$ cat config.mk
export PLATFORM = asap7
export DESIGN_NAME = cp0_exc_unit
export DESIGN_NICKNAME = d
export VERILOG_FILES = /design/src/rtl/cp0_exc_unit.sv
export SDC_FILE = /design/constraint.sdc
export NUM_CORES = 1
export LEC_CHECK = 0
export ABC_AREA = 1
export BUFFER_PORTS_ARGS = -buffer_cell BUFx2_ASAP7_75t_R
export CAP_MARGIN = 20
export CORE_AREA = 1 1 12.9 13.1
export CORNER = TC
export CTS_BUF_LIST = BUFx4_ASAP7_75t_R
export DETAILED_ROUTE_END_ITERATION = 10
export DIE_AREA = 0 0 13.9 14.1
export GPL_TIMING_DRIVEN = 0
export MAX_ROUTING_LAYER = M5
export PLACE_DENSITY_LB_ADDON = 0.08
export SYNTH_ARGS = -nofsm -noshare
export SYNTH_HDL_FRONTEND = slang
export SYNTH_SLANG_ARGS = --single-unit
$ cat constraint.sdc
# times in ps, capacitances in fF
create_clock -name clk -period 380 [get_ports clk]
set_input_delay 38 -clock clk [delete_from_list [all_inputs] [get_ports clk]]
set_output_delay 38 -clock clk [all_outputs]
set_load 5 [all_outputs]
$ cat src/rtl/cp0_exc_unit.sv
`default_nettype none
// ============================================================================
//  Module      : cp0_exc_unit
//  Description : Coprocessor-0 exception sink for the 5-stage MIPS pipeline.
//                Decides exception/interrupt entry from the M-stage exception
//                code and the hardware interrupt lines, holds SR/Cause/EPC,
//                and serves mfc0/mtc0/eret.
//                Optional Count/Compare timer enabled by macro CP0_TIMER_EN.
//  Revision    : 1.0 - initial release
// ============================================================================
module cp0_exc_unit #(
  parameter logic [31:0] PRID_VAL   = 32'h0000_4D49,
  parameter logic [31:0] HANDLER_PC = 32'h0000_4180
) (
  input  logic        clk,
  input  logic        reset,
  input  logic [31:0] PC_M,
  input  logic [4:0]  ExcCode_M,
  input  logic        BD_M,
  input  logic [5:0]  HWInt,
  input  logic [4:0]  cp0_addr,
  input  logic [31:0] cp0_din,
  input  logic        cp0_we,
  input  logic        eret_M,
  output logic        IntReq,
  output logic [31:0] exc_pc,
  output logic [31:0] EPC_out,
  output logic [31:0] cp0_dout
);

  localparam logic [4:0] c_REG_COUNT   = 5'd9;
  localparam logic [4:0] c_REG_COMPARE = 5'd11;
  localparam logic [4:0] c_REG_SR      = 5'd12;
  localparam logic [4:0] c_REG_CAUSE   = 5'd13;
  localparam logic [4:0] c_REG_EPC     = 5'd14;
  localparam logic [4:0] c_REG_PRID    = 5'd15;

  // Architectural state (only the implemented fields are stored)
  logic [5:0]  r_sr_im;
  logic        r_sr_exl;
  logic        r_sr_ie;
  logic        r_cause_bd;
  logic [5:0]  r_cause_ip;
  logic [4:0]  r_cause_exc;
  logic [31:0] r_epc;

  logic [5:0]  w_hwint_eff;
  logic        w_int_pend;
  logic        w_exc_pend;
  logic        w_int_req;
  logic        w_mtc0_ok;
  logic [31:0] w_epc_next;
  logic [31:0] w_sr;
  logic [31:0] w_cause;

`ifdef CP0_TIMER_EN
  logic [31:0] r_count;
  logic [31:0] r_compare;
  logic        r_timer_pend;

  // The timer shares the IP7 line with external interrupt 5
  assign w_hwint_eff = HWInt | {r_timer_pend, 5'b0_0000};
`else
  assign w_hwint_eff = HWInt;
`endif

  // Entry conditions; EXL masks both sources so nesting is impossible
  assign w_int_pend = (|(w_hwint_eff & r_sr_im)) & r_sr_ie & ~r_sr_exl;
  assign w_exc_pend = (ExcCode_M != 5'd0) & ~r_sr_exl;
  assign w_int_req  = w_int_pend | w_exc_pend;

  // An mtc0 only lands when neither exception entry nor eret claims the cycle
  assign w_mtc0_ok  = cp0_we & ~w_int_req & ~eret_M;

  // Delay-slot instructions restart at the branch; subtraction wraps freely
  assign w_epc_next = BD_M ? (PC_M - 32'd4) : PC_M;

  assign w_sr    = {16'h0000, r_sr_im, 8'h00, r_sr_exl, r_sr_ie};
  assign w_cause = {r_cause_bd, 15'h0000, r_cause_ip, 3'b000, r_cause_exc, 2'b00};

  assign IntReq  = w_int_req;
  assign exc_pc  = HANDLER_PC;
  assign EPC_out = r_epc;

  // SR/Cause/EPC update: reset, then exception entry, eret, mtc0 in priority
  always_ff @(posedge clk) begin
    if (!reset) begin
      r_sr_im     <= 6'd0;
      r_sr_exl    <= 1'b0;
      r_sr_ie     <= 1'b0;
      r_cause_bd  <= 1'b0;
      r_cause_ip  <= 6'd0;
      r_cause_exc <= 5'd0;
      r_epc       <= 32'd0;
    end else begin
      r_cause_ip <= w_hwint_eff;
      if (w_int_req) begin
        r_sr_exl    <= 1'b1;
        r_cause_exc <= w_int_pend ? 5'd0 : ExcCode_M;
        r_cause_bd  <= BD_M;
        r_epc       <= {w_epc_next[31:2], 2'b00};
      end else if (eret_M) begin
        r_sr_exl <= 1'b0;
      end else if (cp0_we) begin
        case (cp0_addr)
          c_REG_SR: begin
            r_sr_im  <= cp0_din[15:10];
            r_sr_exl <= cp0_din[1];
            r_sr_ie  <= cp0_din[0];
          end
          c_REG_EPC: begin
            r_epc <= {cp0_din[31:2], 2'b00};
          end
          default: begin
          end
        endcase
      end
    end
  end

`ifdef CP0_TIMER_EN
  // Free-running Count, writable Compare, and the sticky match flag
  always_ff @(posedge clk) begin
    if (!reset) begin
      r_count      <= 32'd0;
      r_compare    <= 32'd0;
      r_timer_pend <= 1'b0;
    end else begin
      if (w_mtc0_ok && (cp0_addr == c_REG_COUNT)) begin
        r_count <= cp0_din;
      end else begin
        r_count <= r_count + 32'd1;
      end

      if (w_mtc0_ok && (cp0_addr == c_REG_COMPARE)) begin
        r_compare    <= cp0_din;
        r_timer_pend <= 1'b0;
      end else if ((r_count == r_compare) && (r_compare != 32'd0)) begin
        r_timer_pend <= 1'b1;
      end
    end
  end
`endif

  // mfc0 read mux; returns pre-edge register contents
  always_comb begin
    cp0_dout = 32'd0;
    case (cp0_addr)
`ifdef CP0_TIMER_EN
      c_REG_COUNT:   cp0_dout = r_count;
      c_REG_COMPARE: cp0_dout = r_compare;
`endif
      c_REG_SR:      cp0_dout = w_sr;
      c_REG_CAUSE:   cp0_dout = w_cause;
      c_REG_EPC:     cp0_dout = r_epc;
      c_REG_PRID:    cp0_dout = PRID_VAL;
      default:       cp0_dout = 32'd0;
    endcase
  end

  // Keep the gated-write term referenced when the timer is compiled out
  logic w_unused;
  assign w_unused = w_mtc0_ok;

endmodule
`default_nettype wire

# After elaboration in Yosys (flattened, before gate mapping)
# Index checks and enable logic that the tools add are counted.
# totals
wordCells,41
out_inout_bits,97
reg_bits,50
inputBits,85
# op_classes
addsub,1
eq_ne,5
mux,11
n_reduce_logical,9
bitwise_logic,8
# ops
operator,count
$mux 32,5
$pmux 32 s4,1
$sub 32x3->32 const B,1
$eq 5x4->1 const B,4
$and 6x6->6,1
$reduce_bool 3->1,2
$reduce_or 6->1,1
$mux 5,1
$reduce_bool 5->1,1
$mux 1,4
$reduce_and 4->1,1
$reduce_bool 2->1,2
$and 1x1->1,3
$not 1->1,3
$reduce_and 3->1,1
$ne 2x1->1 const B,1
$reduce_and 2->1,1
$or 1x1->1,1

# Longest topological paths before layout
# Gate-level depths: netlist of run 1.
# logic_depth
word_depth,7
depth_mapped,10
depth_no_buf,10

# Least setup slack after synthesis of run 1
# Ideal clock, no wire load.
# synth_path
path_kind,register to register
start,reg r_sr_im[0]
end,"reg r_epc[17], in the netlist EPC_out[17]"
period_less_slack_ps,255.5
setup_time_ps,20.6
arrival_time_ps,234.9
required_time_ps,359.4
path_stages_with_launch,10
n_path_buf,1
setup_slack_ps,124.5
cell_sequence,DFFHQNx1 > INVx1 > AOI22x1 > NAND2x1 > NOR2x1 > OAI21x1 > NOR2x1 > BUFx3 > AO21x1 > AOI21x1
# synth_between
elab_chain_cells,7
elab_cells_between_ends,10
cone_classes,eq/ne: 1; mux: 1; bitwise: 4; reduce/logical: 4
# synth_lines
item,line_no,rtl
from (decl),39,logic [5:0] r_sr_im;
from (signal assigned),107,r_sr_im <= cp0_din[15:10];
$and 6x6->6 (*),68,assign w_int_pend = (|(w_hwint_eff & r_sr_im)) & r_sr_ie & ~r_sr_exl;
$reduce_or 6->1 (*),68,
$and 1x1->1 (*) (2 in series),68,
$or 1x1->1 (*),70,assign w_int_req = w_int_pend | w_exc_pend;
$ne 2x1->1 (no line) or $reduce_bool 2->1 (tied branches),-,
$reduce_and 3->1 (no line),-,
to (signal assigned),101,"r_epc <= {w_epc_next[31:2], 2'b00};"
to (signal assigned),112,"r_epc <= {cp0_din[31:2], 2'b00};"
to (decl),45,logic [31:0] r_epc;
# Mark *: on every way between the ends. The rest lies on a longest branch, timed or not.
# A chain may end at the register's enable or synchronous reset.

# Final worst setup path of run 1
# layout_path
start,reg r_sr_im[0]
end,out IntReq
# layout_between
elab_chain_cells,5
# layout_lines
item,line_no,rtl
$and 6x6->6,68,
$reduce_or 6->1,68,
$and 1x1->1 (2 in series),68,
$or 1x1->1,70,
to (decl),25,"output logic IntReq,"
# Every way passes these cells.

==> metrics.md, run 1 <==
| Metric | Value |
|---|---|
| # clock sinks | `50` |
| Max stage delay on crit path | `roughly 60 ps` |
| Bufs and invs on worst path | `3` |
| Largest net degree at the start of global routing | `14` |
| Routed WL | `1540 um` |
| Crit path from | `r_sr_im[0]` |
| Share of cells above drive strength 1 | `0.399` |
| DR iter-0 viols | `72` |
| FF+latch count, synth | `50` |
| Switching Fraction | `0.376` |
| Status | `finished clean` |
| Post-layout nets | `840` |
| Worst reg2reg path depth | `9` |
| Avg Inst Size Synth | `0.110 sq um` |
| Period utilisation layout | `0.910` |
| RSZ-0062 raised after global routing | `no` |
| Max-Cap Viols | `0` |
| YS warnings | `1` |
| I/O pin total | `182` |
| Crit-path max FO | `10` |
| Post-synthesis sequential area ratio | `0.235` |
| Worst vdd ir | `1820 uV` |
| Die height | `about 14 um` |
| Storage element area | `approximately 15 sq um` |
| Hold depth | `3` |
| Port Buffers | `around 140` |
| Clock-pin transition on the worst setup and hold timing paths | `27 ps` |
| Via density | `6.05` |
| Worst-Skew Late Latency | `between 50 and 60 ps` |
| Antenna fix cells | `0` |
| Routability cong. | `0.620` |
| Combinational share of power | `0.409` |
| Vias in the first global route | `5007` |
| WHS Endpoint | `EPC_out[23]` |
| Core area | `140 sq um` |
| LEAKAGE | `between 0.06 and 0.07 uW` |
| CP top delay family | `buffers and inverters` |
| H-Tree Depth | `2` |
| Worst-case clock buffer depth | `2` |
| Mapped Area | `62.0 sq um` |
| Leading cell type in the layout, fill and taps excluded | `BUFx2` |
| Antenna Nets Post-Route | `0` |
| HPWL Detailed | `1330 um` |
| Worst r2r src | `r_sr_im[0]` |
| Req. time, crit path | `342 ps` |
| Critical path depth | `7` |
| Psw | `156 uW` |
| Worst hold path type | `input port to flip-flop` |
| Layout fillers | `approximately 870` |
| Initial Utilization | `0.441` |
| DR WL/cell | `1.83 um` |
| Part of the power in registers | `0.418` |
| Ys flop type | `DFFHQNx1` |
| Core Util, Final | `0.552` |
| Pwr Density | `5350 nW/um^2` |
| Post-CTS Setup Bufs | `0` |
| Min Clock Period, post-route | `346 ps` |
| Global-route wire length before repair | `~2400 um` |
| Yosys cell types | `35` |
| Layout Skew | `3.12 ps` |
| Reg2reg setup slack | `96 ps` |
| Multi-input gate area | `38.3 sq um` |
| Root Driver | `BUFx4` |
| DP Area | `76.4 sq um` |
| Die ar. | `196 sq um` |
| Min-Delay Startpoint | `cp0_din[23]` |
| CP endpoint kind | `output pin` |
| CP arrival | `308 ps` |
| TNS Setup | `0 ps` |
| Setup crit start kind | `flip-flop` |
| Area grow syn2layout | `25.1%` |
| Initial DRT Pass Iterations | `3` |
| Pwr Total | `~410 uW` |
| Rel. slew slack | `0.737` |
| Crit path kind | `flip-flop to output pin` |
| Worst Tran Pin Value | `84.3 ps` |
| CP cell instances | `INVx1 > AOI22x1 > NAND2x1 > NOR2x1 > OAI21x1 > BUFx3 > BUFx2` |
| Clk pwr share | `0.173` |
| Via count of the routed design | `5094` |
| Critical R2R Capture | `EPC_out[23]` |
| Total GRT Usage | `0.126` |
| Fin. max-slew vios | `0` |
| Remaining DRCs | `0` |
| Cells after Synth | `between 500 and 600` |
| Post-route cell area | `roughly 78 sq um` |
| Final setup violation count | `0` |
| Rows | `44` |
| CTS tree | `done` |
| Fin. Hold Viols | `0` |
| Int Pwr | `259 uW` |
| Global route total overflow | `0` |
| Post-synth ARST share | `0` |
| CP max stage cell | `DFFHQNx1` |
| Die width | `13.9 um` |
| Max Freq | `2890 MHz` |
| TritonCTS Buffers | `5` |
| Commonest non-fill, non-tap cells in the layout | `BUFx2 (194), INVx1 (92), NOR2x1 (54), NAND2x1 (54), DFFHQNx1 (50)` |
cells by family (layout without fill, tap and decap cells):
group,count (synthesis),in the layout,synth area share
and+or+nand+nor,197,197,0.310
AOI/OAI and AO/OA,152,152,0.275
buffers and inverters,151,308,0.146
other,2,34,0.00141
xor gates and xnor gates,13,13,0.0336
DFF,50,50,0.235
worst max path at each step:
stage	end	slack, ps
after floorplan	EPC_out[17]	125
after global placement	cp0_dout[24]	83
after detailed placement	cp0_dout[25]	79
after CTS	IntReq	31
after global routing	IntReq	18
final	IntReq	34
cell type report:
class / count / share of cell area
Multi-Input combinational cell: 362 / 0.494
Buffer: 56 / 0.0619
Timing Repair Buffer: 151 / 0.142
Clock buffer: 5 / 0.00658
Tie cell: 34 / 0.0192
Sequential cell: 50 / 0.188
Tap cell: 88 / 0.0331
Clock inverter: 1 / 0.000752
Inverter: 95 / 0.0545
power groups by stage:
stage	Sequential (uW)	Clock (uW)	Combinational, uW
2_1_floorplan	179	0	124
4_1_cts	173	73.1	170
3_5_place_dp	180	0	168
3_3_place_gp	180	0	168
6_report	173	71.6	169
5_1_grt	174	77.0	177
cells in the mapped netlist (all sizes together), types with 2 or more instances:
library cell | n | area (sq um)
AND2 | 35 | 3.12
AND3 | 22 | 1.92
AO21 | 27 | 2.36
AO22 | 7 | 0.919
AO221 | 5 | 0.729
AOI21 | 38 | 4.43
AOI211 | 3 | 0.525
AOI22 | 2 | 0.292
BUF | 56 | 4.80
DFFHQN | 50 | 14.6
INV | 95 | 4.23
NAND2 | 56 | 5.02
NAND3 | 13 | 2.22
NOR2 | 57 | 5.16
NOR3 | 7 | 1.12
OA21 | 28 | 2.86
OAI21 | 41 | 4.78
OR2 | 2 | 0.175
OR3 | 4 | 0.350
XNOR2 | 2 | 0.321
XOR2 | 11 | 1.76
registers in the layout, summed over array words and instances (netlist names):
name / count
r_sr_ie: 1
r_sr_im: 6
r_sr_exl: 1
r_cause_bd: 1
r_cause_exc: 5
r_cause_ip: 6
EPC_out: 30
routing by layer:
metal	track usage	wire length [um]
M2	0.222	632
M3	0.188	698
M4	0.0178	97
M5	0.0420	109
M6	-	0
M7	-	0
timing repair:
action                    in CTS  in global routing
hold endpoints to repair       6                  1
hold buffers                   6                  1
gates resized for setup        0                  0
metrics by stage:
step,worst slack (ps),std cells,hold slack (ps)
2_1_floorplan,125,597,44.0
3_3_place_gp,83.3,829,63.9
3_5_place_dp,78.9,829,64.2
5_1_grt,17.7,842,0.205
6_report,34.2,842,1.99
4_1_cts,31.2,841,0.176
tightest hold or removal path: stages:
cell and delay [ps]:
BUFx2 17, OAI21x1 13, AOI21x1 9
Note: power is estimated with default switching activity, not from simulation.
==> run 2: changes to the inputs <==
CORE_AREA = 1 1 14.5 14.7   (was 1 1 12.9 13.1)
DIE_AREA = 0 0 15.5 15.7   (was 0 0 13.9 14.1)
TNS_END_PERCENT = 50   (was unset)
==> run 2 against run 1 <==
Power rose by 2.3%; cell count rose by 1.8%; via count is 0.43% lower; clock skew rose by 0.89 ps; register-to-register slack got worse by 3 ps; die area up 24%; worst hold slack improved by 5.5 ps; largest cell class unchanged.
==> metrics.md, run 2 (synthesis gave the netlist of run 1 again) <==
| Metric | Value |
|---|---|
| CTS tree | `done` |
| Antenna fix cells | `0 (unchanged)` |
| RSZ-0062 raised after global routing | `no` |
| DR WL/cell | `1.94 um (+6.4%)` |
| LEAKAGE | `0.0662 uW (+0.36%)` |
| H-Tree Depth | `2 (unchanged)` |
| WHS Endpoint | `EPC_out[9]` |
| Antenna Nets Post-Route | `0 (unchanged)` |
| Via count of the routed design | `5072 (-0.43%)` |
| Setup crit start kind | `flip-flop` |
| # clock sinks | `50 (unchanged)` |
| CP top delay family | `buffers and inverters` |
| Bufs and invs on worst path | `3 (unchanged)` |
| Max FFs per register | `30 (unchanged)` |
| CP arrival | `314 ps (+6 ps)` |
| Die ar. | `243 sq um (+24%)` |
| Largest net degree at the start of global routing | `15 (+1)` |
| Area grow syn2layout | `26.0%` |
| Vias in the first global route | `4891 (-2.3%)` |
| Status | `finished clean` |
| Worst Tran Pin Value | `81.3 ps (-3.03 ps)` |
| Via density | `5.92 (-2.2%)` |
| Total GRT Usage | `0.107 (-0.0183)` |
| Root Driver | `BUFx4` |
| Share of cells above drive strength 1 | `0.402 (+0.00238)` |
| Crit-path max FO | `10 (unchanged)` |
| Max Freq | `2840 MHz (-1.7%)` |
| Worst vdd ir | `1980 uV (+9.0%)` |
| CP cell instances | `INVx1 > AOI22x1 > NAND2x1 > NOR2x1 > OAI21x1 > BUFx3 > BUFx2` |
| Layout fillers | `1068 (+23%)` |
| Routability cong. | `0.597 (-3.6%)` |
| Fin. max-slew vios | `0 (unchanged)` |
| Worst-Skew Late Latency | `59 ps (about the same)` |
| Worst hold path type | `input port to flip-flop` |
| Post-CTS Setup Bufs | `0 (unchanged)` |
| Initial Utilization | `0.341 (-0.0997)` |
| Layout Skew | `4.01 ps (+0.888 ps)` |
| Clock-pin transition on the worst setup and hold timing paths | `29 ps (+2 ps)` |
| Period utilisation layout | `0.926 (+0.0159)` |
| Pwr Density | `5430 nW/um^2 (+1.5%)` |
| Max stage delay on crit path | `61 ps (about the same)` |
| Worst reg2reg path depth | `9 (unchanged)` |
| Max-Cap Viols | `0 (unchanged)` |
| Crit path kind | `flip-flop to output pin` |
| Global-route wire length before repair | `2530 um (+5.6%)` |
| Leading cell type in the layout, fill and taps excluded | `BUFx2` |
| CP endpoint kind | `output pin` |
| Rel. slew slack | `0.746 (+0.00948)` |
| Core Util, Final | `0.430 (-0.122)` |
| Hold slack | `7.48 ps (+5.49 ps)` |
| DR iter-0 viols | `107 (+49%)` |
| Final setup violation count | `0 (unchanged)` |
| Critical R2R Capture | `EPC_out[5]` |
| Core area | `182 sq um (+29%)` |
| Req. time, crit path | `342 ps (about the same)` |
| Remaining DRCs | `0 (unchanged)` |
| TritonCTS Buffers | `5 (unchanged)` |
| Initial DRT Pass Iterations | `4 (+1)` |
| Worst r2r src | `r_sr_im[0]` |
| Die height | `15.7 um (+11%)` |
| Rows | `50 (+14%)` |
| Die width | `15.5 um (+12%)` |
| HPWL Detailed | `1450 um (+8.5%)` |
| Fin. Hold Viols | `0 (unchanged)` |
| Hold depth | `3 (unchanged)` |
| CP max stage cell | `DFFHQNx1` |
| TNS Setup | `0 ps (unchanged)` |
| Reg2reg setup slack | `93 ps (-3 ps)` |
| Min Clock Period, post-route | `352 ps (+6.06 ps)` |
| Post-layout nets | `841 (+0.12%)` |
| Routed WL | `1670 um (+8.3%)` |
| Worst-case clock buffer depth | `2 (unchanged)` |
| I/O pin total | `182 (unchanged)` |
| Pwr Total | `424 uW (+2.3%)` |
| Global route total overflow | `0 (unchanged)` |
| Commonest non-fill, non-tap cells in the layout | `BUFx2 (195), INVx1 (92), NOR2x1 (54), NAND2x1 (54), DFFHQNx1 (50)` |
| Port Buffers | `144 (unchanged)` |
| Min-Delay Startpoint | `cp0_din[9]` |
-- run 2: cell types whose count changed in the layout (fill, tap and decap cells not counted), sizes merged --
cell,before,now
INV,96,97
BUF,212,214
-- run 2: worst min-delay path, stage by stage --
cell,delay (ps)
BUFx2,17
AOI21x1,11
AOI211x1,15
-- run 2: per-stage QoR --
| stage | std cells | instance area [sq um] | worst slack (ps) |
|---|---|---|---|
| 6_report | 857 | 78.1 | 28.2 |
| 5_1_grt | 857 | 78.1 | 12.8 |
| 4_1_cts | 857 | 78.1 | 26.9 |
| 3_5_place_dp | 841 | 76.8 | 79.2 |
| 3_3_place_gp | 841 | 76.8 | 80.3 |
| 2_1_floorplan | 597 | 63.4 | 125 |
-- run 2: report_power, final --
group	total [uW]	internal (uW)	switching [uW]
sequential	173	168	4.75
combinational	170	65.5	105
clock	80.5	30.0	50.5
-- run 2: area by class of cell --
cell class	instances	area [sq um]	area share
Tap cell	100	2.92	0.0373
Buffer	56	4.80	0.0614
Inverter	95	4.23	0.0541
Multi-Input combinational cell	362	38.3	0.490
Clock buffer	6	0.612	0.00784
Tie cell	34	1.49	0.0190
Clock inverter	2	0.117	0.00149
Timing Repair Buffer	152	11.1	0.142
Sequential cell	50	14.6	0.187
-- run 2: routing by layer --
layer / share of wire / routed length [um] / vias to the layer above / GRT usage
M7: 0 / 0 / - / -
M6: 0 / 0 / 0 / -
M5: 0.063 / 105 / 0 / 0.0331
M4: 0.060 / 100 / 104 / 0.0184
M3: 0.45 / 746 / 285 / 0.158
M2: 0.43 / 712 / 2572 / 0.193
M1: - / - / 2111 / -
-- run 2: timing repair --
| action | in CTS | in global routing |
|---|---|---|
| hold endpoints to repair | 8 | 0 |
| hold buffers | 8 | 0 |
| gates resized for setup | 0 | 0 |
-- run 2: worst max path at each step --
| stage | start | to | slack, ps | depth (start not counted) |
|---|---|---|---|---|
| 6_report | r_sr_im[0] | IntReq | 28 | 7 |
| 5_1_grt | r_sr_im[0] | IntReq | 13 | 7 |
| 4_1_cts | r_sr_exl | IntReq | 27 | 6 |
| 3_5_place_dp | cp0_addr[0] | cp0_dout[29] | 79 | 8 |
| 3_3_place_gp | cp0_addr[0] | cp0_dout[25] | 80 | 8 |
| 2_1_floorplan | r_sr_im[0] | EPC_out[17] | 125 | 9 |
==> run 3: changes to the inputs <==
clock period = 400 ps   (was 380 ps; I/O delays follow)
==> run 3 against run 2 <==
Clock-buffer cell count unchanged; non-clock buffer count fell by 1; largest power group unchanged; first-iteration DRC count shrank 4.7%; flip-flop and latch count did not move; power is 5.0% lower; utilization about the same; cell count down 0.12%; critical path type unchanged; register-to-register slack gained 21 ps; sequential share of layout area barely moved; clock power fell by 4.6%.
==> metrics.md, run 3 (synthesis gave the netlist of run 1 again) <==
| Metric | Value |
|---|---|
| Status | `finished clean` |
| Layout fillers | `1064 (-0.37%)` |
| CP max stage cell | `DFFHQNx1` |
| Global route total overflow | `0 (unchanged)` |
| Routability cong. | `0.597 (unchanged)` |
| Leading cell type in the layout, fill and taps excluded | `BUFx2` |
| Worst reg2reg path depth | `9 (unchanged)` |
| Min Clock Period, post-route | `approximately 350 ps` |
| Max stage delay on crit path | `61 ps (about the same)` |
| Post-route cell area | `78.0 sq um (about the same)` |
| CP top delay family | `buffers and inverters` |
| Part of the power in registers | `0.408 (about the same)` |
| Worst hold path type | `input port to flip-flop` |
| H-Tree Depth | `2 (unchanged)` |
| Largest net degree at the start of global routing | `15 (unchanged)` |
| Critical path depth | `7 (unchanged)` |
| Worst r2r src | `r_sr_im[0]` |
| Core area | `182 sq um (unchanged)` |
| Bufs and invs on worst path | `3 (unchanged)` |
| DR iter-0 viols | `102 (-4.7%)` |
| Pwr Density | `5160 nW/um^2 (-4.9%)` |
| Antenna fix cells | `0 (unchanged)` |
| LEAKAGE | `0.0662 uW (-0.10%)` |
| DP Worst Slack | `95.2 ps (+16.0 ps)` |
| Worst vdd ir | `1900 uV (-4.3%)` |
| Worst Tran Pin Value | `81.1 ps (-0.146 ps)` |
| Rel. slew slack | `0.746 (about the same)` |
| Fin. max-slew vios | `0 (unchanged)` |
| Hold depth | `3 (unchanged)` |
| Crit path kind | `flip-flop to output pin` |
| Routed WL | `1660 um (-0.18%)` |
| Rows | `50 (unchanged)` |
| Max-Cap Viols | `0 (unchanged)` |
| Area grow syn2layout | `25.9% (about the same)` |
| TNS Setup | `0 ps (unchanged)` |
| Req. time, crit path | `360 ps (+18 ps)` |
| Total GRT Usage | `0.107 (-0.000259)` |
| DR WL/cell | `1.94 um (about the same)` |
| Setup crit start kind | `flip-flop` |
| Final setup violation count | `0 (unchanged)` |
| Commonest non-fill, non-tap cells in the layout | `BUFx2 (194), INVx1 (92), NOR2x1 (54), NAND2x1 (54), DFFHQNx1 (50)` |
| Hold slack | `1.99 ps (-5.49 ps)` |
| CP arrival | `313 ps (about the same)` |
| I/O pin total | `182 (unchanged)` |
| Antenna Nets Post-Route | `0 (unchanged)` |
| TritonCTS Buffers | `5 (unchanged)` |
| RSZ-0062 raised after global routing | `no` |
| Fin. Hold Viols | `0 (unchanged)` |
| DP Area | `76.8 sq um (unchanged)` |
| Vias in the first global route | `4869 (-0.45%)` |
| Root Driver | `BUFx4` |
| Via count of the routed design | `5065 (-0.14%)` |
| Period utilisation layout | `0.883` |
| WHS Endpoint | `EPC_out[23]` |
| CP endpoint kind | `output pin` |
| Combinational share of power | `0.401 (about the same)` |
| Int Pwr | `251 uW (-5.0%)` |
| Worst-Skew Late Latency | `59 ps (about the same)` |
| Max FFs per register | `30 (unchanged)` |
| Psw | `152 uW (-4.8%)` |
| Core Util, Final | `0.430 (about the same)` |
| Layout Skew | `4.18 ps (+0.171 ps)` |
| Clk pwr share | `0.191 (about the same)` |
| Hold Buf Count CTS | `4 (-4)` |
| Worst Setup Slack, final | `46.9 ps (+18.7 ps)` |
| Via density | `5.92 (about the same)` |
| Reg2reg setup slack | `114 ps (+21 ps)` |
| Die height | `15.7 um (unchanged)` |
| Die width | `15.5 um (unchanged)` |
| Switching Fraction | `0.378 (+0.000533)` |
| Post-CTS Setup Bufs | `0 (unchanged)` |
| Global-route wire length before repair | `2520 um (-0.32%)` |
| Initial Utilization | `0.341 (unchanged)` |
| Clock-pin transition on the worst setup and hold timing paths | `29 ps (about the same)` |
| Remaining DRCs | `0 (unchanged)` |
| Share of cells above drive strength 1 | `0.401 (-0.000792)` |
| HPWL Detailed | `1450 um (unchanged)` |
| Post-layout nets | `840 (-0.12%)` |
| Max Freq | `2830 MHz` |
| Crit-path max FO | `10 (unchanged)` |
| Min-Delay Startpoint | `cp0_din[23]` |
| Initial DRT Pass Iterations | `3 (-1)` |
| # clock sinks | `50 (unchanged)` |
| Post-cts sizing count | `0 (unchanged)` |
| CP cell instances | `INVx1 > AOI22x1 > NAND2x1 > NOR2x1 > OAI21x1 > BUFx3 > BUFx2` |
| Die ar. | `243 sq um (unchanged)` |
| CTS tree | `done` |
| Worst-case clock buffer depth | `2 (unchanged)` |
| Critical R2R Capture | `EPC_out[23]` |
| Port Buffers | `144 (unchanged)` |
## run 3: cell types whose count changed in the layout (fill, tap and decap cells not counted), sizes merged
cell / previous run / this run
BUF: 214 / 213
## run 3: metrics by stage
stage / cells / power, uW
2_1_floorplan: 597 / 288
3_3_place_gp: 841 / 332
3_5_place_dp: 841 / 332
4_1_cts: 853 / 405
5_1_grt: 856 / 417
6_report: 856 / 403
## run 3: cell type report
| class | instances | area (sq um) | share of cell area |
|---|---|---|---|
| tap | 100 | 2.92 | 0.0374 |
| tie | 34 | 1.49 | 0.0191 |
| timing repair buffer | 151 | 11.0 | 0.141 |
| multi-input combinational | 362 | 38.3 | 0.491 |
| clock inverter | 2 | 0.117 | 0.00149 |
| buffer | 56 | 4.80 | 0.0615 |
| clock buffer | 6 | 0.612 | 0.00785 |
| inverter | 95 | 4.23 | 0.0542 |
| sequential | 50 | 14.6 | 0.187 |
## run 3: worst max-delay path by stage
stage / start / endpoint
after global placement: cp0_addr[0] / cp0_dout[25]
after detailed placement: cp0_addr[0] / cp0_dout[29]
final: r_sr_im[0] / IntReq
after global routing: r_sr_im[0] / IntReq
after floorplan: r_sr_im[0] / EPC_out[17]
after CTS: r_sr_exl / IntReq
## run 3: power by group through the flow
stage          sequential [uW]  combinational, uW  clock [uW]
2_1_floorplan              170                118           0
3_3_place_gp               171                161           0
3_5_place_dp               171                161           0
5_1_grt                    165                170        82.6
4_1_cts                    165                162        78.0
6_report                   165                162        76.8
## run 3: worst register-to-register path, stage by stage (launching register included)
cell	delay, ps
DFFHQNx1	61
INVx1	19
AOI22x1	18
NAND2x1	19
NOR2x1	14
OAI21x1	36
NOR2x1	29
BUFx3	35
AO21x1	30
AOI21x1	13
## run 3: per-layer routing
| metal | vias up | routed length, um | GRT usage |
|---|---|---|---|
| M7 | - | 0 | - |
| M6 | 0 | 0 | - |
| M5 | 0 | 104 | 0.0333 |
| M4 | 104 | 94 | 0.0184 |
| M3 | 271 | 746 | 0.157 |
| M2 | 2581 | 717 | 0.192 |
| M1 | 2109 | - | - |
